File: config.mk
export PLATFORM = asap7
export DESIGN_NAME = assoc_cache_ctrl_flat
export DESIGN_NICKNAME = d
export VERILOG_FILES = /design/src/rtl/cache_pkg.sv /design/src/rtl/assoc_cache_ctrl_if.sv /design/src/rtl/cache_repl_sel.sv /design/src/rtl/assoc_cache_ctrl.sv /design/src/flat_wrapper.sv
export SDC_FILE = /design/constraint.sdc
export NUM_CORES = 1
export LEC_CHECK = 0
export BUFFER_PORTS_ARGS = -buffer_cell BUFx2_ASAP7_75t_R
export CAP_MARGIN = 20
export CORE_MARGIN = 1
export CORE_UTILIZATION = 60
export CORNER = BC
export CTS_CLUSTER_SIZE = 12
export DETAILED_ROUTE_END_ITERATION = 8
export PLACE_DENSITY = 0.81
export SLEW_MARGIN = 20
export SYNTH_ARGS = -nofsm -noshare
export SYNTH_HDL_FRONTEND = slang
export SYNTH_HIERARCHICAL = 1
export SYNTH_MINIMUM_KEEP_SIZE = 0
export SYNTH_SLANG_ARGS = --single-unit
File: constraint.sdc
# times in ps, capacitances in fF
create_clock -name clk -period 826 [get_ports clk]
set_clock_uncertainty 10 [all_clocks]
set_input_delay 41.3 -clock clk [delete_from_list [all_inputs] [get_ports clk]]
set_output_delay 41.3 -clock clk [all_outputs]
set_load 1 [all_outputs]
File: src/rtl/cache_pkg.sv
// Shared definitions for the set-associative read cache: FSM state
// encodings, replacement policy selectors, the clog2 helper and the
// pseudo-random generator seed/taps.
package cache_pkg;

    localparam logic [1:0] S_IDLE   = 2'd0;
    localparam logic [1:0] S_LOOKUP = 2'd1;
    localparam logic [1:0] S_MREQ   = 2'd2;
    localparam logic [1:0] S_MWAIT  = 2'd3;

    localparam int REPL_LRU  = 0;
    localparam int REPL_RAND = 1;

    // x^8 + x^6 + x^5 + x^4 + 1, shifting left; feedback from bits 7,5,4,3
    localparam logic [7:0] LFSR_SEED = 8'hA5;
    localparam logic [7:0] LFSR_TAPS = 8'hB8;

    function automatic int clog2(input int n);
        int r;
        r = 0;
        while ((1 << r) < n) r++;
        return r;
    endfunction

endpackage

File: src/rtl/assoc_cache_ctrl_if.sv
// CPU load port and L2 fetch port of the read cache, bundled together.
// slave: the cache side. master: the CPU/L2 environment side.
interface assoc_cache_ctrl_if #(
    parameter int ADDR_W = 11,
    parameter int DATA_W = 32
);
    logic              req_valid;
    logic              req_ready;
    logic [ADDR_W-1:0] req_addr;
    logic              resp_valid;
    logic              resp_hit;
    logic [DATA_W-1:0] resp_data;
    logic              l2_req_valid;
    logic              l2_req_ready;
    logic [ADDR_W-1:0] l2_req_addr;
    logic              l2_resp_valid;
    logic [DATA_W-1:0] l2_resp_data;

    modport slave (
        input  req_valid, req_addr, l2_req_ready, l2_resp_valid, l2_resp_data,
        output req_ready, resp_valid, resp_hit, resp_data, l2_req_valid, l2_req_addr
    );

    modport master (
        output req_valid, req_addr, l2_req_ready, l2_resp_valid, l2_resp_data,
        input  req_ready, resp_valid, resp_hit, resp_data, l2_req_valid, l2_req_addr
    );
endinterface

File: src/rtl/cache_repl_sel.sv
// Replacement state for the read cache: per-set LRU ages plus a free-running
// 8-bit LFSR. Produces the fill victim for one set and takes an access update
// (set, way, strobe). A flush returns every age to 0.
module cache_repl_sel
    import cache_pkg::*;
#(
    parameter int NUM_SETS = 16,
    parameter int WAYS     = 2,
    parameter int REPL     = REPL_LRU,
    localparam int IDX_W   = clog2(NUM_SETS),
    localparam int AW      = (WAYS > 1) ? clog2(WAYS) : 1
) (
    input  logic             clk,
    input  logic             rst_n,
    input  logic             flush_i,
    input  logic [IDX_W-1:0] set_i,
    input  logic [WAYS-1:0]  valid_i,
    input  logic             upd_i,
    input  logic [IDX_W-1:0] upd_set_i,
    input  logic [AW-1:0]    upd_way_i,
    output logic [AW-1:0]    victim_o
);

    logic [7:0] lfsr_q;

    // LFSR advances every cycle, independent of traffic
    always_ff @(posedge clk or negedge rst_n) begin
        if (!rst_n) lfsr_q <= LFSR_SEED;
        else        lfsr_q <= {lfsr_q[6:0], ^(lfsr_q & LFSR_TAPS)};
    end

    if (WAYS > 1) begin : g_assoc
        logic [AW-1:0] age_q [NUM_SETS][WAYS];
        logic [AW-1:0] old_age;

        assign old_age = age_q[upd_set_i][upd_way_i];

        // Accessed way becomes youngest; ways younger than it age by one
        always_ff @(posedge clk or negedge rst_n) begin
            if (!rst_n) begin
                for (int s = 0; s < NUM_SETS; s++)
                    for (int w = 0; w < WAYS; w++) age_q[s][w] <= '0;
            end else if (flush_i) begin
                for (int s = 0; s < NUM_SETS; s++)
                    for (int w = 0; w < WAYS; w++) age_q[s][w] <= '0;
            end else if (upd_i) begin
                for (int w = 0; w < WAYS; w++) begin
                    if (AW'(w) == upd_way_i)
                        age_q[upd_set_i][w] <= AW'(WAYS - 1);
                    else if (age_q[upd_set_i][w] > old_age)
                        age_q[upd_set_i][w] <= age_q[upd_set_i][w] - AW'(1);
                end
            end
        end

        // Lowest invalid way first, then the policy's choice; the LFSR also
        // backs up LRU should the ages ever not contain a zero
        always_comb begin
            logic found;
            found    = 1'b0;
            victim_o = lfsr_q[AW-1:0];
            for (int w = 0; w < WAYS; w++) begin
                if (!found && !valid_i[w]) begin
                    victim_o = AW'(w);
                    found    = 1'b1;
                end
            end
            if (!found && REPL == REPL_LRU) begin
                for (int w = 0; w < WAYS; w++) begin
                    if (!found && age_q[set_i][w] == '0) begin
                        victim_o = AW'(w);
                        found    = 1'b1;
                    end
                end
            end
        end
    end else begin : g_direct
        assign victim_o = '0;
    end

endmodule

File: src/rtl/assoc_cache_ctrl.sv
// Set-associative read cache with a blocking miss engine.
// Optional build macro CACHE_STATS_EN adds saturating hit/miss counters
// (stat_hits/stat_misses), cleared on reset and on flush.
//
// state  | meaning
// IDLE   | ready for a request; executes a flush (live or pending) instead
// LOOKUP | tag compare on the latched address; hit responds here
// MREQ   | holding the line fetch request towards L2
// MWAIT  | waiting for the L2 fill word; fill and response in one cycle
module assoc_cache_ctrl
    import cache_pkg::*;
#(
    parameter int ADDR_W   = 11,
    parameter int DATA_W   = 32,
    parameter int OFFSET_W = 2,
    parameter int NUM_SETS = 16,
    parameter int WAYS     = 2,
    parameter int REPL     = REPL_LRU
) (
    input  logic               clk,
    input  logic               rst_n,
    input  logic               flush,
    assoc_cache_ctrl_if.slave  bus
`ifdef CACHE_STATS_EN
    ,
    output logic [31:0]        stat_hits,
    output logic [31:0]        stat_misses
`endif
);

    localparam int IDX_W  = clog2(NUM_SETS);
    localparam int AW     = (WAYS > 1) ? clog2(WAYS) : 1;
    localparam int LINE_W = ADDR_W - OFFSET_W;
    localparam int TAG_W  = LINE_W - IDX_W;

    logic [1:0]        state_q, state_d;
    logic [LINE_W-1:0] line_q, line_d;
    logic              flush_pend_q, flush_pend_d;
    logic              run_q;

    logic [WAYS-1:0]   valid_q [NUM_SETS];
    logic [TAG_W-1:0]  tag_q   [NUM_SETS][WAYS];
    logic [DATA_W-1:0] data_q  [NUM_SETS][WAYS];

    logic [IDX_W-1:0]  idx;
    logic [TAG_W-1:0]  tag_cur;
    logic              hit;
    logic [AW-1:0]     hit_way;
    logic [DATA_W-1:0] hit_data;
    logic [AW-1:0]     victim;
    logic              accept, do_flush, fill, lookup_hit, lookup_miss;
    logic              unused_offset;

    assign unused_offset = ^bus.req_addr[OFFSET_W-1:0];

    assign idx     = line_q[IDX_W-1:0];
    assign tag_cur = line_q[LINE_W-1:IDX_W];

    // Tag compare across all ways of the latched set
    always_comb begin
        hit      = 1'b0;
        hit_way  = '0;
        hit_data = '0;
        for (int w = 0; w < WAYS; w++) begin
            if (!hit && valid_q[idx][w] && tag_q[idx][w] == tag_cur) begin
                hit      = 1'b1;
                hit_way  = AW'(w);
                hit_data = data_q[idx][w];
            end
        end
    end

    assign do_flush    = (state_q == S_IDLE) && (flush || flush_pend_q);
    assign accept      = bus.req_valid && bus.req_ready;
    assign lookup_hit  = (state_q == S_LOOKUP) && hit;
    assign lookup_miss = (state_q == S_LOOKUP) && !hit;
    assign fill        = (state_q == S_MWAIT) && bus.l2_resp_valid;

    // run_q keeps req_ready low while reset is asserted
    assign bus.req_ready    = run_q && (state_q == S_IDLE) && !flush && !flush_pend_q;
    assign bus.resp_valid   = lookup_hit || fill;
    assign bus.resp_hit     = lookup_hit;
    assign bus.resp_data    = lookup_hit ? hit_data : (fill ? bus.l2_resp_data : '0);
    assign bus.l2_req_valid = (state_q == S_MREQ);
    assign bus.l2_req_addr  = (state_q == S_MREQ) ? {line_q, {OFFSET_W{1'b0}}} : '0;

    cache_repl_sel #(
        .NUM_SETS (NUM_SETS),
        .WAYS     (WAYS),
        .REPL     (REPL)
    ) u_repl (
        .clk       (clk),
        .rst_n     (rst_n),
        .flush_i   (do_flush),
        .set_i     (idx),
        .valid_i   (valid_q[idx]),
        .upd_i     (lookup_hit || fill),
        .upd_set_i (idx),
        .upd_way_i (lookup_hit ? hit_way : victim),
        .victim_o  (victim)
    );

    // Next-state, address latch and flush-pending bookkeeping
    always_comb begin
        state_d      = state_q;
        line_d       = line_q;
        flush_pend_d = flush_pend_q;
        if (do_flush)
            flush_pend_d = 1'b0;
        else if (flush && state_q != S_IDLE)
            flush_pend_d = 1'b1;
        case (state_q)
            S_IDLE:   if (accept) begin
                          state_d = S_LOOKUP;
                          line_d  = bus.req_addr[ADDR_W-1:OFFSET_W];
                      end
            S_LOOKUP: state_d = hit ? S_IDLE : S_MREQ;
            S_MREQ:   if (bus.l2_req_ready) state_d = S_MWAIT;
            S_MWAIT:  if (bus.l2_resp_valid) state_d = S_IDLE;
            default:  state_d = S_IDLE;
        endcase
    end

    // Control registers
    always_ff @(posedge clk or negedge rst_n) begin
        if (!rst_n) begin
            state_q      <= S_IDLE;
            line_q       <= '0;
            flush_pend_q <= 1'b0;
            run_q        <= 1'b0;
        end else begin
            state_q      <= state_d;
            line_q       <= line_d;
            flush_pend_q <= flush_pend_d;
            run_q        <= 1'b1;
        end
    end

    // Valid bits: cleared by reset/flush, set by a fill of the victim way
    always_ff @(posedge clk or negedge rst_n) begin
        if (!rst_n) begin
            for (int s = 0; s < NUM_SETS; s++) valid_q[s] <= '0;
        end else if (do_flush) begin
            for (int s = 0; s < NUM_SETS; s++) valid_q[s] <= '0;
        end else if (fill) begin
            valid_q[idx][victim] <= 1'b1;
        end
    end

    // Tag and data storage; contents are meaningless while the valid bit is 0
    always_ff @(posedge clk) begin
        if (fill) begin
            tag_q[idx][victim]  <= tag_cur;
            data_q[idx][victim] <= bus.l2_resp_data;
        end
    end

`ifdef CACHE_STATS_EN
    logic [31:0] hits_q, misses_q;

    // Saturating lookup statistics
    always_ff @(posedge clk or negedge rst_n) begin
        if (!rst_n) begin
            hits_q   <= '0;
            misses_q <= '0;
        end else if (do_flush) begin
            hits_q   <= '0;
            misses_q <= '0;
        end else begin
            if (lookup_hit && hits_q != '1)    hits_q   <= hits_q + 32'd1;
            if (lookup_miss && misses_q != '1) misses_q <= misses_q + 32'd1;
        end
    end

    assign stat_hits   = hits_q;
    assign stat_misses = misses_q;
`endif

endmodule

File: src/flat_wrapper.sv
// flat-port wrapper written by rule: the top's interface ports become plain ports
module assoc_cache_ctrl_flat import cache_pkg::*;
#(
    parameter int ADDR_W   = 11,
    parameter int DATA_W   = 32,
    parameter int OFFSET_W = 2,
    parameter int NUM_SETS = 16,
    parameter int WAYS     = 2,
    parameter int REPL     = REPL_LRU
)
  (clk, rst_n, flush, bus_req_valid, bus_req_addr, bus_l2_req_ready, bus_l2_resp_valid, bus_l2_resp_data, bus_req_ready, bus_resp_valid, bus_resp_hit, bus_resp_data, bus_l2_req_valid, bus_l2_req_addr);
  assoc_cache_ctrl_if #(.ADDR_W(ADDR_W), .DATA_W(DATA_W)) bus_i ();
  input  logic clk;
  input  logic rst_n;
  input  logic flush;
  input wire logic [$bits(bus_i.req_valid)-1:0] bus_req_valid;
  input wire logic [$bits(bus_i.req_addr)-1:0] bus_req_addr;
  input wire logic [$bits(bus_i.l2_req_ready)-1:0] bus_l2_req_ready;
  input wire logic [$bits(bus_i.l2_resp_valid)-1:0] bus_l2_resp_valid;
  input wire logic [$bits(bus_i.l2_resp_data)-1:0] bus_l2_resp_data;
  output wire logic [$bits(bus_i.req_ready)-1:0] bus_req_ready;
  output wire logic [$bits(bus_i.resp_valid)-1:0] bus_resp_valid;
  output wire logic [$bits(bus_i.resp_hit)-1:0] bus_resp_hit;
  output wire logic [$bits(bus_i.resp_data)-1:0] bus_resp_data;
  output wire logic [$bits(bus_i.l2_req_valid)-1:0] bus_l2_req_valid;
  output wire logic [$bits(bus_i.l2_req_addr)-1:0] bus_l2_req_addr;
  assign bus_i.req_valid = bus_req_valid;
  assign bus_i.req_addr = bus_req_addr;
  assign bus_i.l2_req_ready = bus_l2_req_ready;
  assign bus_i.l2_resp_valid = bus_l2_resp_valid;
  assign bus_i.l2_resp_data = bus_l2_resp_data;
  assign bus_req_ready = bus_i.req_ready;
  assign bus_resp_valid = bus_i.resp_valid;
  assign bus_resp_hit = bus_i.resp_hit;
  assign bus_resp_data = bus_i.resp_data;
  assign bus_l2_req_valid = bus_i.l2_req_valid;
  assign bus_l2_req_addr = bus_i.l2_req_addr;
  assoc_cache_ctrl #(.ADDR_W(ADDR_W), .DATA_W(DATA_W), .OFFSET_W(OFFSET_W), .NUM_SETS(NUM_SETS), .WAYS(WAYS), .REPL(REPL)) u_core (.clk(clk), .rst_n(rst_n), .flush(flush), .bus(bus_i));
endmodule
==> PnR_summary.wiki, run 1 <==
{| class="wikitable"
! Metric !! Value
|-
| M4 wirelength from detailed routing || roughly 3.3 mm
|-
| Insertion delay to the later sink of the worst-skew pair || 90 ps
|-
| Critical Path Sink Type || primary output
|-
| Share of final-layout standard cells stronger than drive strength 1 || 24.3%
|-
| Hold crit path type || in -> reg
|-
| Worst Tran Pin Value || 295 ps
|-
| Number of search-and-repair iterations in the first detailed-routing pass || 6
|-
| Post-route standard cell area excluding fillers || 922 µm²
|-
| Hold Violations, Final || 0
|-
| Power per unit of standard cell area || between 10000 and 15000 nW/µm²
|-
| Total global routing overflow || 0
|-
| First-pass GRT wire length || 31.6 mm
|-
| Final estimated routing congestion in global placement || 0.575
|-
| Number of nets in the final layout || 7040
|-
| Synth Flop Type || DFFHQNx1
|-
| Worst-case setup slack after placement || roughly 170 ps
|-
| Std cell rows || ~140
|-
| Residual DRC count || 0
|-
| CTS Root Buffer Type || BUFx8
|-
| Vias/cell || between 8 and 9
|-
| Minimum clock period after layout || 761 ps
|-
| Detailed Route Iter0 Violations || 1700
|-
| Number of buffers inserted during clock tree synthesis || between 100 and 150
|-
| Sum of buffers and inverters on the critical path || 5
|-
| Worst Setup Start Kind || flip-flop
|-
| Crit path max-delay cell type || DFFASRHQNx1
|-
| Total setup violations reported at the end of the flow || 0
|-
| Data arrival at the endpoint of the critical path || 709 ps
|-
| Critical path fanouts, max || roughly 120
|-
| Critical setup path kind || reg -> out
|-
| Top routing layer in use || M6
|-
| Standby leakage power || 614 nW
|-
| Worst VDD drop || between 4000 and 5000 µV
|-
| Unique cell type count in the Yosys netlist || 45
|-
| Total Neg Setup Slack || 0 ps
|-
| Delay contributed by the slowest stage of the critical path || 101 ps
|-
| Post-detailed-routing wire length || about 21 mm
|-
| Htree depth || 3
|-
| Total number of vias || 64254
|-
| Num ports || 96
|-
| Final Max Slew Viols || 0
|-
| Core Box Area || around 1500 µm²
|-
| Setup repair after global routing missed its margin || false
|-
| Die W || 40.6 µm
|-
| Wire length on M2 || 7.08 mm
|-
| Final worst-path setup slack || 65.2 ps
|-
| Detail Route Antenna Nets || 0
|-
| Register bit total from synthesis || approximately 1300
|-
| Count of yosys warnings during synthesis || 34
|-
| Wire length per cell after detailed routing || 2.89 µm
|-
| TritonCTS clock tree || built
|-
| Post-Syn Instances || between 7000 and 8000
|-
| Smallest hold slack || 7.03 ps
|-
| Cells along the critical path || BUFx6f -> BUFx3 -> BUFx6f -> BUFx16f -> OA211x2 -> OA33x2 -> AND2x2 -> OR3x1 -> OA211x2 -> BUFx2
|-
| Max-slew headroom || 7.84%
|-
| Register clock-pin slew on the reported worst setup and hold paths || between 10 and 15 ps
|-
| Sequential fraction of the synthesis area || between 40% and 50%
|-
| Die area || 1650 µm²
|-
| Cell area after placement || 871 µm²
|-
| Die Y-Extent || 40.6 µm
|-
| Max-capacitance violation count || 0
|-
| Cell family with most CP delay || buffers and inverters
|-
| Sink Count || about 1300
|-
| Final critical-path share of the clock period || between 90 and 100%
|-
| Maximum count of clock buffers along a single path || 3
|-
| Largest net degree at the start of global routing || 144
|-
| Port buffer count || 91
|-
| Via count of the first global-routing pass || 56194
|-
| Overall routing resource usage || 14.9%
|-
| Number of diodes || 0
|-
| Detailed placement HPWL || 11.9 mm
|-
| Starting density of the core || 60.5%
|-
| Total M3 wirelength after detailed routing || 10.4 mm
|-
| Top achievable clock speed || around 1300 MHz
|-
| Post-synthesis area per instance || about 0.12 µm²
|-
| Ys async rst share || 6.70%
|-
| Worst EP required || 775 ps
|-
| Mapped Area || 893 µm²
|-
| Result of the run || complete, no violations
|-
| Setup repair bufs after CTS || 0
|-
| Area growth syn-to-layout || 3.21%
|}
## final cells by class
cell class,count,area [µm²]
Tap cell,356,10.4
Multi-Input combinational cell,4536,434
Tie cell,88,3.85
Timing Repair Buffer,341,29.5
Clock inverter,6,1.33
Inverter,640,28.1
Sequential cell,1269,377
Clock buffer,132,37.1
Fill cell,7115,555
## metal layers
| layer | up-vias | global-route usage (%) |
|---|---|---|
| M1 | 23495 | - |
| M6 | 0 | 0 |
| M4 | 487 | 3.82 |
| M2 | 34882 | 35.2 |
| M7 | - | 0 |
| M5 | 10 | 2.61 |
| M3 | 5380 | 31.0 |
## cell usage in the layout, fill, tap and decap left out, drive strengths merged, types with 3 or more instances in the layout
cell	n
AND2	338
OA211	587
AOI21	108
AND4	13
AO32	5
OR5	3
AO21	1186
AOI211	18
AND3	386
DFFHQN	1184
TIEHI	86
INV	644
NAND3	15
AO31	6
XNOR2	3
OR4	24
OA21	148
OA31	6
AO33	10
NOR2	566
OR2	41
NOR3	15
OA33	51
BUF	473
AO22	11
DFFASRHQN	85
OAI21	33
OA222	17
NAND2	744
OAI22	8
OR3	186
## registers in the layout, indices dropped and copies added (netlist names)
signal	flops
u_core/line_q	9
u_core/state_q	2
u_core/data_q	1024
u_core/u_repl/g_assoc.age_q	32
u_core/tag_q	160
u_core/u_repl/lfsr_q	8
u_core/flush_pend_q	1
u_core/valid_q	32
u_core/run_q	1
## cells by family after synthesis
family	share of synthesized area, %
AO/OA/AOI/OAI	25.3
XOR/XNOR	0.0718
buffers and inverters	9.16
flip-flops	42.3
other	0.0147
AND/OR/NAND/NOR	23.2
## cells in the mapped netlist (3+ instances only)
cell / instances / area share (%)
OA211x2: 587 / 7.7
NOR3x1: 15 / 0.27
AND2x4: 5 / 0.082
OAI22x1: 8 / 0.13
OAI21x1: 33 / 0.43
OA33x2: 51 / 0.83
OR5x1: 3 / 0.039
BUFx2: 635 / 5.2
AND4x1: 13 / 0.15
OA21x2: 148 / 1.7
AOI211x1: 18 / 0.35
BUFx12f: 7 / 0.21
AO22x1: 11 / 0.16
AO31x2: 6 / 0.16
XNOR2x2: 3 / 0.054
NAND3x1: 15 / 0.27
OA31x2: 6 / 0.15
AO21x1: 1186 / 12
NAND2x1: 744 / 7.3
BUFx3: 37 / 0.36
BUFx6f: 12 / 0.20
NOR2x1: 565 / 5.5
AO33x2: 10 / 0.16
BUFx4f: 5 / 0.065
AND3x1: 386 / 3.8
OR3x1: 186 / 1.8
OR4x1: 24 / 0.27
INVx1: 637 / 3.1
OA222x2: 17 / 0.33
DFFHQNx1: 1184 / 39
AO32x1: 5 / 0.065
AND2x2: 333 / 3.3
OR2x2: 41 / 0.40
AOI21x1: 108 / 1.4
DFFASRHQNx1: 85 / 3.6
## worst register-to-register path, stage delays in order, from the launching register on
cell and delay (ps):
DFFASRHQNx1 101, INVx2 96, BUFx6f 61, NAND2x1 22, AO33x2 30, AO221x1 26
OA211x2 24, OR5x1 31, OR4x2 61, AND2x2 61, NAND2x1 48, AND3x1 43
NAND2x1 15, OAI21x1 11, OR2x2 17, AO21x1 11
## final timing paths
path	start	end	slack, ps	depth (start not counted)
worst min register to register	u_core/u_repl/lfsr_q[1]	u_core/u_repl/lfsr_q[2]	19	1
worst max-delay path	u_core/line_q[1]	bus_resp_data[4]	65	10
min in group asynchronous	rst_n	u_core/u_repl/g_assoc.age_q[12]	14	6
max in group asynchronous	rst_n	u_core/u_repl/lfsr_q[7]	722	6
worst min-delay path	bus_l2_resp_data[13]	u_core/data_q[8][45]	7	3
worst max register to register	u_core/line_q[1]	u_core/u_repl/g_assoc.age_q[1]	139	15
## timing repair
item                      4_1_cts  5_1_grt
resized for setup               0        0
hold endpoints to repair      876        1
hold buffers                  144        1
## report_power, final
part	switching [mW]	internal (mW)
Sequential	0.493	3.63
Combinational	2.29	2.36
Clock	0.906	1.28
Total	3.69	7.27
## stage by stage
step                      power, mW  instances  util (%)
after floorplan                8.30       7229         -
after global placement         8.65       7075      59.0
after detailed placement       8.69       7080      59.0
after CTS                      10.9       7362      62.3
after global routing           11.2       7368      62.4
final                          11.0       7368      62.4
Power figures use the tool's default switching activity.
==> inputs of run 2 (changes only) <==
ABC_AREA = 1   (was not set)
==> run 2 against run 1 <==
- clock power barely moved
- flip-flop and latch count did not move
- routed wire length rose by 1.4%
- die area fell by 0.25%
- critical path type is now reg -> reg
- critical endpoint is now u_core/data_q[7][0]
==> PnR_summary.wiki, run 2 <==
{| class="wikitable"
! Metric !! Value
|-
| Result of the run || complete, no violations (unchanged)
|-
| Sink Count || 1269 (unchanged)
|-
| Delay contributed by the slowest stage of the critical path || 110 ps (was 101 ps)
|-
| Crit path max-delay cell type || AND3x2 (was DFFASRHQNx1)
|-
| Cells along the critical path || BUFx3 -> NAND2x2 -> NOR2x1 -> NOR2x1 -> AOI21x1 -> NOR2x1 -> NAND2x1 -> INVx1 -> AOI21x1 -> AOI21x1 -> AND3x4 -> AND3x2 -> BUFx6f -> NOR2x1 -> AO21x1 (was BUFx6f -> BUFx3 -> BUFx6f -> BUFx16f -> OA211x2 -> OA33x2 -> AND2x2 -> OR3x1 -> OA211x2 -> BUFx2)
|-
| Synth Flop Type || DFFHQNx1 (unchanged)
|-
| Port buffer count || 91 (unchanged)
|-
| Register bit total from synthesis || 1269 (unchanged)
|-
| Number of nets in the final layout || 7020 (was 7040)
|-
| Hold crit path type || in -> reg (unchanged)
|-
| Worst Setup Start Kind || flip-flop (unchanged)
|-
| Share of Yosys cell area claimed by the top area cell type || 38.8% (was 38.7%)
|-
| Hold Violations, Final || 0 (unchanged)
|-
| Number of diodes || 0 (unchanged)
|-
| Max-slew headroom || 10.4% (was 7.84%)
|-
| Cell with the most instances on the worst path || NOR2x1
|-
| CTS Root Buffer Type || BUFx8 (unchanged)
|-
| Via count of the first global-routing pass || 56224 (was 56194)
|-
| Setup repair after global routing missed its margin || false (unchanged)
|-
| Share of final-layout standard cells stronger than drive strength 1 || 11.2% (was 24.3%)
|-
| Std cell rows || 142 (unchanged)
|-
| Ys async rst share || 6.70% (unchanged)
|-
| Final critical-path share of the clock period || 84.3% (was 92.1%)
|-
| TritonCTS clock tree || built (unchanged)
|-
| Ranking of synthesized cells by area || DFFHQNx1 39%, AO21x1 13%, NOR2x1 7.5% (was DFFHQNx1 39%, AO21x1 12%, OA211x2 7.7%)
|-
| Total global routing overflow || 0 (unchanged)
|-
| Starting density of the core || 60.4% (was 60.5%)
|-
| First-pass GRT wire length || 32.0 mm (was 31.6 mm)
|-
| Count of yosys warnings during synthesis || 34 (unchanged)
|-
| Cell taking the most area after synthesis || DFFHQNx1 (unchanged)
|-
| Power per unit of standard cell area || 10500 nW/µm² (was 11900 nW/µm²)
|-
| Detail Route Antenna Nets || 0 (unchanged)
|-
| Total number of vias || 63401 (was 64254)
|-
| Residual DRC count || 0 (unchanged)
|-
| Largest net degree at the start of global routing || 148 (was 144)
|-
| Htree depth || 3 (unchanged)
|-
| Die Y-Extent || 40.5 µm (was 40.6 µm)
|-
| Post-route standard cell area excluding fillers || 922 µm² (about the same)
|-
| Post-detailed-routing wire length || 21.6 mm (was 21.3 mm)
|-
| Critical setup path kind || reg -> reg (was reg -> out)
|-
| Leading cell type by number of instances after synthesis || AO21x1 (unchanged)
|-
| Sequential fraction of the synthesis area || 42.4% (was 42.3%)
|-
| Most flop-heavy register || u_core/data_q (unchanged)
|-
| Sum of buffers and inverters on the critical path || 3 (was 5)
|-
| Leading registers by flop count || u_core/data_q (1024), u_core/tag_q (160) (unchanged)
|-
| Wire length per cell after detailed routing || 2.94 µm (was 2.89 µm)
|-
| Standby leakage power || 589 nW (was 614 nW)
|-
| Cell area after placement || 872 µm² (was 871 µm²)
|-
| Most common cell after layout, fill and taps aside || AO21x1 (unchanged)
|-
| Maximum count of clock buffers along a single path || 3 (unchanged)
|-
| Number of flip-flops under the largest register name || 1024 (unchanged)
|-
| Number of buffers inserted during clock tree synthesis || 115 (unchanged)
|-
| Minimum clock period after layout || 697 ps (was 761 ps)
|-
| Top library cells by usage in the layout, fill and taps aside || 1308 x AO21x1, 1184 x DFFHQNx1, 988 x INVx1, 758 x NOR2x1, 725 x AND3x1 (was 1186 x AO21x1, 1184 x DFFHQNx1, 744 x NAND2x1, 634 x INVx1, 587 x OA211x2)
|-
| Critical path fanouts, max || 101 (was 117)
|-
| Num ports || 96 (unchanged)
|-
| Total setup violations reported at the end of the flow || 0 (unchanged)
|-
| Die W || 40.5 µm (was 40.6 µm)
|-
| Total Neg Setup Slack || 0 ps (unchanged)
|-
| Mapped Area || 891 µm² (was 893 µm²)
|-
| Most common library cells after synthesis || 1308 x AO21x1, 1184 x DFFHQNx1, 991 x INVx1 (was 1186 x AO21x1, 1184 x DFFHQNx1, 744 x NAND2x1)
|-
| Area growth syn-to-layout || 3.54% (was 3.21%)
|-
| Worst VDD drop || 5350 µV (was 4340 µV)
|-
| Insertion delay to the later sink of the worst-skew pair || 93 ps (was 90 ps)
|-
| Top achievable clock speed || 1440 MHz (was 1310 MHz)
|-
| Critical Path Sink Type || flip-flop (was primary output)
|-
| Vias/cell || 8.62 (was 8.72)
|-
| Fill cells || 6959 (was 7115)
|-
| Register clock-pin slew on the reported worst setup and hold paths || 11 ps (about the same)
|-
| Post-Syn Instances || 7097 (was 7144)
|-
| Final estimated routing congestion in global placement || 0.581 (was 0.575)
|-
| Number of search-and-repair iterations in the first detailed-routing pass || 6 (unchanged)
|-
| Die area || 1640 µm² (was 1650 µm²)
|-
| Detailed Route Iter0 Violations || 1646 (was 1700)
|-
| Cell family with most CP delay || simple AND/OR/NAND/NOR gates (was buffers and inverters)
|-
| Post-synthesis area per instance || 0.125 µm² (about the same)
|-
| Unique cell type count in the Yosys netlist || 41 (was 45)
|-
| Final Max Slew Viols || 0 (unchanged)
|-
| Worst Tran Pin Value || 287 ps (was 295 ps)
|-
| Data arrival at the endpoint of the critical path || 766 ps (was 709 ps)
|-
| Worst EP required || 895 ps (was 775 ps)
|-
| Max-capacitance violation count || 0 (unchanged)
|-
| Overall routing resource usage || 15.3% (was 14.9%)
|-
| Core Box Area || 1470 µm² (was 1480 µm²)
|-
| Detailed placement HPWL || 11.8 mm (was 11.9 mm)
|}
## run 2: layout make-up
| class | count | area (µm²) | share of cell area (%) |
|---|---|---|---|
| sequential | 1269 | 377 | 40.9 |
| inverter | 1004 | 44.3 | 4.81 |
| clock inverter | 6 | 1.92 | 0.209 |
| timing repair buffer | 309 | 26.5 | 2.87 |
| clock buffer | 135 | 37.4 | 4.06 |
| multi-input combinational | 4184 | 420 | 45.6 |
| tap | 356 | 10.4 | 1.13 |
| tie | 88 | 3.85 | 0.417 |
## run 2: tightest hold or removal path: cells and delay by family
family                 cells  cell delay (ps)
buffers and inverters      2               42
AO/OA/AOI/OAI              1               13
AND/OR/NAND/NOR            1               22
## run 2: stage by stage
step / instances / power, mW / hold WS [ps] / setup WS (ps) / utilization [%]
floorplan: 7182 / 7.05 / 5.51 / 357 / -
finish: 7351 / 9.71 / 11.3 / 129 / 62.6
global route: 7351 / 9.92 / 3.44 / 147 / 62.6
global placement: 7074 / 7.40 / 21.0 / 195 / 59.1
detailed placement: 7080 / 7.45 / 21.6 / 197 / 59.2
CTS: 7342 / 9.64 / 0.379 / 181 / 62.4
## run 2: layer usage
layer,wire [µm],up-vias,track usage [%]
M4,3530,420,4.03
M5,476,12,2.24
M7,0,-,0
M6,6,0,0
M1,-,23200,-
M3,10400,5448,31.3
M2,7170,34321,36.7
## run 2: where the power goes
group          internal (mW)  leakage, nW  switching (mW)  total [mW]
registers               3.41          189           0.338        3.74
logic                   1.51          361            2.23        3.75
clock network           1.30         38.5           0.919        2.22
## run 2: cell families after synthesis
family | after synthesis | synth area share, %
AO/OA/AOI/OAI | 2279 | 27.2
XOR/XNOR | 6 | 0.108
AND/OR/NAND/NOR | 1899 | 19.8
buffers and inverters | 1641 | 10.5
other | 3 | 0.0147
flip-flops | 1269 | 42.4
## run 2: path summary, 6_finish.rpt
path                                           endpoint  cells past startpoint  slack (ps)                    start
worst max-delay path                u_core/data_q[7][0]                     15         129         u_core/line_q[0]
worst min-delay path               u_core/data_q[6][31]                      4          11     bus_l2_resp_data[31]
worst max register to register      u_core/data_q[7][0]                     15         129         u_core/line_q[0]
worst min register to register  u_core/u_repl/lfsr_q[7]                      1          15  u_core/u_repl/lfsr_q[6]
max in group asynchronous       u_core/u_repl/lfsr_q[7]                      7         695                    rst_n
min in group asynchronous       u_core/u_repl/lfsr_q[5]                      7          12                    rst_n
## run 2: repair_timing
item,CTS,global route
endpoints found under the hold margin,852,0
hold buffers,121,0
gates resized for setup,0,0
setup buffers,0,0
==> inputs of run 3 (changes only) <==
ABC_AREA = 0   (was 1)
CORE_UTILIZATION = 57   (was 60)
PLACE_DENSITY = 0.8   (was 0.81)
clock period = 580 ps   (was 826 ps; I/O delays follow)
==> run 3 against run 2 <==
- the flow now finishes with violations (max-slew violations, negative setup slack)
- first-iteration DRC count up 17%
- final cell count grew 2.1%
- power increased by 62%
- flip-flop and latch count did not move
- worst hold slack lost 0.72 ps
- routed wire length rose by 2.1%
- non-clock buffer count is 164 higher
- utilization fell by 2.6 points
- register-to-register slack got worse by 100 ps
- clock power up 41%
- clock-buffer cell count decreased by 1
- cell area is 1.4% higher
- critical path type is now reg -> out
==> PnR_summary.wiki, run 3 (synthesis gave the netlist of run 1 again) <==
{| class="wikitable"
! Metric !! Value
|-
| Via count of the first global-routing pass || 56899 (was 56224)
|-
| Detailed Route Iter0 Violations || 1934 (was 1646)
|-
| First-pass GRT wire length || 32.3 mm (was 32.0 mm)
|-
| Port buffer count || 91 (unchanged)
|-
| Top achievable clock speed || about 1600 MHz
|-
| Post-detailed-routing wire length || 22.1 mm (was 21.6 mm)
|-
| Smallest hold slack || 10.5 ps (was 11.3 ps)
|-
| Share of final-layout standard cells stronger than drive strength 1 || 25.7% (was 11.2%)
|-
| Data arrival at the endpoint of the critical path || 569 ps (was 766 ps)
|-
| Number of flip-flops under the largest register name || 1024 (unchanged)
|-
| Number of diodes || 0 (unchanged)
|-
| Number of nets in the final layout || 7172 (was 7020)
|-
| Combined area of the multi-input logic cells || 434 µm² (was 420 µm²)
|-
| Crit path max-delay cell type || DFFASRHQNx1 (was AND3x2)
|-
| Wire length per cell after detailed routing || 2.94 µm (about the same)
|-
| TritonCTS clock tree || built (unchanged)
|-
| Failing checks || max-slew violations, negative setup slack
|-
| Maximum count of clock buffers along a single path || 3 (unchanged)
|-
| Worst-case setup slack after placement || 50.1 ps (was 197 ps)
|-
| Sequential cell area || 377 µm² (unchanged)
|-
| Critical Path Sink Type || primary output (was flip-flop)
|-
| Overall routing resource usage || 14.8% (was 15.3%)
|-
| Leading registers by flop count || u_core/data_q (1024), u_core/tag_q (160) (unchanged)
|-
| Total global routing overflow || 0 (unchanged)
|-
| Fill cells || 7377 (was 6959)
|-
| Result of the run || complete, but fails checks (was complete, no violations)
|-
| Standby leakage power || 627 nW (was 589 nW)
|-
| Total setup violations reported at the end of the flow || 18 (was 0)
|-
| Worst EP required || 541 ps (was 895 ps)
|-
| Power per unit of standard cell area || 16900 nW/µm² (was 10500 nW/µm²)
|-
| Largest net degree at the start of global routing || 199 (was 148)
|-
| Number of buffers inserted during clock tree synthesis || 115 (unchanged)
|-
| Most flop-heavy register || u_core/data_q (unchanged)
|-
| Num ports || 96 (unchanged)
|-
| Worst VDD drop || 7280 µV (was 5350 µV)
|-
| Worst Tran Pin Value || 387 ps (was 287 ps)
|-
| Area growth syn-to-layout || 4.70% (was 3.54%)
|-
| Sink Count || 1269 (unchanged)
|-
| Count of placed standard cells including taps || 7128 (was 7080)
|-
| Die W || 41.6 µm (was 40.5 µm)
|-
| Residual DRC count || 0 (unchanged)
|-
| Final Max Slew Viols || 79 (was 0)
|-
| Die Y-Extent || 41.6 µm (was 40.5 µm)
|-
| Final worst-path setup slack || -28.2 ps (was 129 ps)
|-
| Total number of vias || 65491 (was 63401)
|-
| Minimum clock period after layout || 608 ps
|-
| Critical setup path kind || reg -> out (was reg -> reg)
|-
| Cells along the critical path || BUFx24 -> BUFx3 -> BUFx16f -> BUFx4f -> BUFx6f -> NAND2x1 -> OA211x2 -> OA33x2 -> AND2x2 -> NOR3x1 -> AOI211x1 -> BUFx2 (was BUFx3 -> NAND2x2 -> NOR2x1 -> NOR2x1 -> AOI21x1 -> NOR2x1 -> NAND2x1 -> INVx1 -> AOI21x1 -> AOI21x1 -> AND3x4 -> AND3x2 -> BUFx6f -> NOR2x1 -> AO21x1)
|-
| Detailed placement HPWL || 12.1 mm (was 11.8 mm)
|-
| Top library cells by usage in the layout, fill and taps aside || 1186 x AO21x1, 1184 x DFFHQNx1, 744 x NAND2x1, 634 x INVx1, 587 x OA211x2 (was 1308 x AO21x1, 1184 x DFFHQNx1, 988 x INVx1, 758 x NOR2x1, 725 x AND3x1)
|-
| Hold crit path type || in -> reg (unchanged)
|-
| Number of search-and-repair iterations in the first detailed-routing pass || 5 (was 6)
|-
| Starting density of the core || 57.3% (was 60.4%)
|-
| Std cell rows || 146 (was 142)
|-
| Total Neg Setup Slack || -260 ps (was 0 ps)
|-
| Critical path fanouts, max || 107 (was 101)
|-
| Finished Layout Cells || 7508 (was 7351)
|-
| Most common cell after layout, fill and taps aside || AO21x1 (unchanged)
|-
| CTS Root Buffer Type || BUFx8 (unchanged)
|-
| Htree depth || 3 (unchanged)
|-
| Final estimated routing congestion in global placement || 0.579 (was 0.581)
|-
| Die area || 1730 µm² (was 1640 µm²)
|-
| Hold Violations, Final || 0 (unchanged)
|-
| Cell area after placement || 876 µm² (was 872 µm²)
|-
| Core Box Area || 1560 µm² (was 1470 µm²)
|-
| Max-capacitance violation count || 0 (unchanged)
|-
| Register clock-pin slew on the reported worst setup and hold paths || 10 ps (was 11 ps)
|-
| Worst Setup Start Kind || flip-flop (unchanged)
|-
| Detail Route Antenna Nets || 0 (unchanged)
|-
| Post-route standard cell area excluding fillers || 935 µm² (was 922 µm²)
|-
| Final critical-path share of the clock period || 105%
|-
| Vias/cell || 8.72 (was 8.62)
|-
| Insertion delay to the later sink of the worst-skew pair || 91 ps (was 93 ps)
|-
| Max-slew headroom || -20.8% (was 10.4%)
|-
| Delay contributed by the slowest stage of the critical path || 56 ps (was 110 ps)
|}
[run 3: final timing paths]
kind                                              endpoint  slack (ps)               startpoint  depth (start not counted)
hold / removal                        u_core/data_q[3][46]          11     bus_l2_resp_data[14]                          6
setup reg to reg                      u_core/data_q[0][58]          24         u_core/line_q[1]                         15
max in group asynchronous          u_core/u_repl/lfsr_q[7]         451                    rst_n                          8
setup / recovery                         bus_resp_data[20]         -28         u_core/line_q[1]                         12
min in group asynchronous  u_core/u_repl/g_assoc.age_q[26]          14                    rst_n                          8
hold reg to reg                    u_core/u_repl/lfsr_q[2]          18  u_core/u_repl/lfsr_q[1]                          1
[run 3: stage by stage]
step / util, % / power (mW)
after global placement: 56.2 / 12.3
after CTS: 59.7 / 15.5
final: 60.0 / 15.8
after detailed placement: 56.2 / 12.4
after global routing: 60.0 / 16.1
after floorplan: - / 11.8
[run 3: critical path, delay by kind of cell, from the launching register on]
kind                   cells  cell delay (ps)
buffers and inverters      6              158
and+or+nand+nor            3               77
DFF                        1               56
AOI/OAI and AO/OA          3               66
[run 3: metal layers]
| metal | track usage, % | share of wire [%] | vias up | routed length [µm] |
|---|---|---|---|---|
| M7 | 0 | 0.014 | - | 3 |
| M6 | 0 | 0.050 | 2 | 11 |
| M5 | 2.85 | 2.7 | 8 | 586 |
| M4 | 3.26 | 16 | 499 | 3540 |
| M3 | 30.3 | 48 | 5830 | 10600 |
| M2 | 35.6 | 33 | 35395 | 7320 |
| M1 | - | - | 23757 | - |
[run 3: final cells by class]
| type | count | share of cell area, % |
|---|---|---|
| inverters | 640 | 3.01 |
| multi-input cells | 4536 | 46.4 |
| flip-flops and latches | 1269 | 40.4 |
| tie cells | 88 | 0.412 |
| well taps | 366 | 1.14 |
| clock buffers | 134 | 4.06 |
| repair buffers | 473 | 4.54 |
| clock inverters | 2 | 0.0234 |
[run 3: repair_timing]
action,in CTS,in global routing
gates resized for setup,6,12
gates cloned,0,8
endpoints found under the hold margin,1078,0
setup buffers,1,8
hold buffers,224,0
endpoints found under the setup margin,30,255
pin swaps,2,13
[run 3: power breakdown]
part	internal, mW	total (mW)	switching (mW)
clock	1.85	3.13	1.28
combinational	3.45	6.77	3.32
sequential	5.17	5.86	0.687
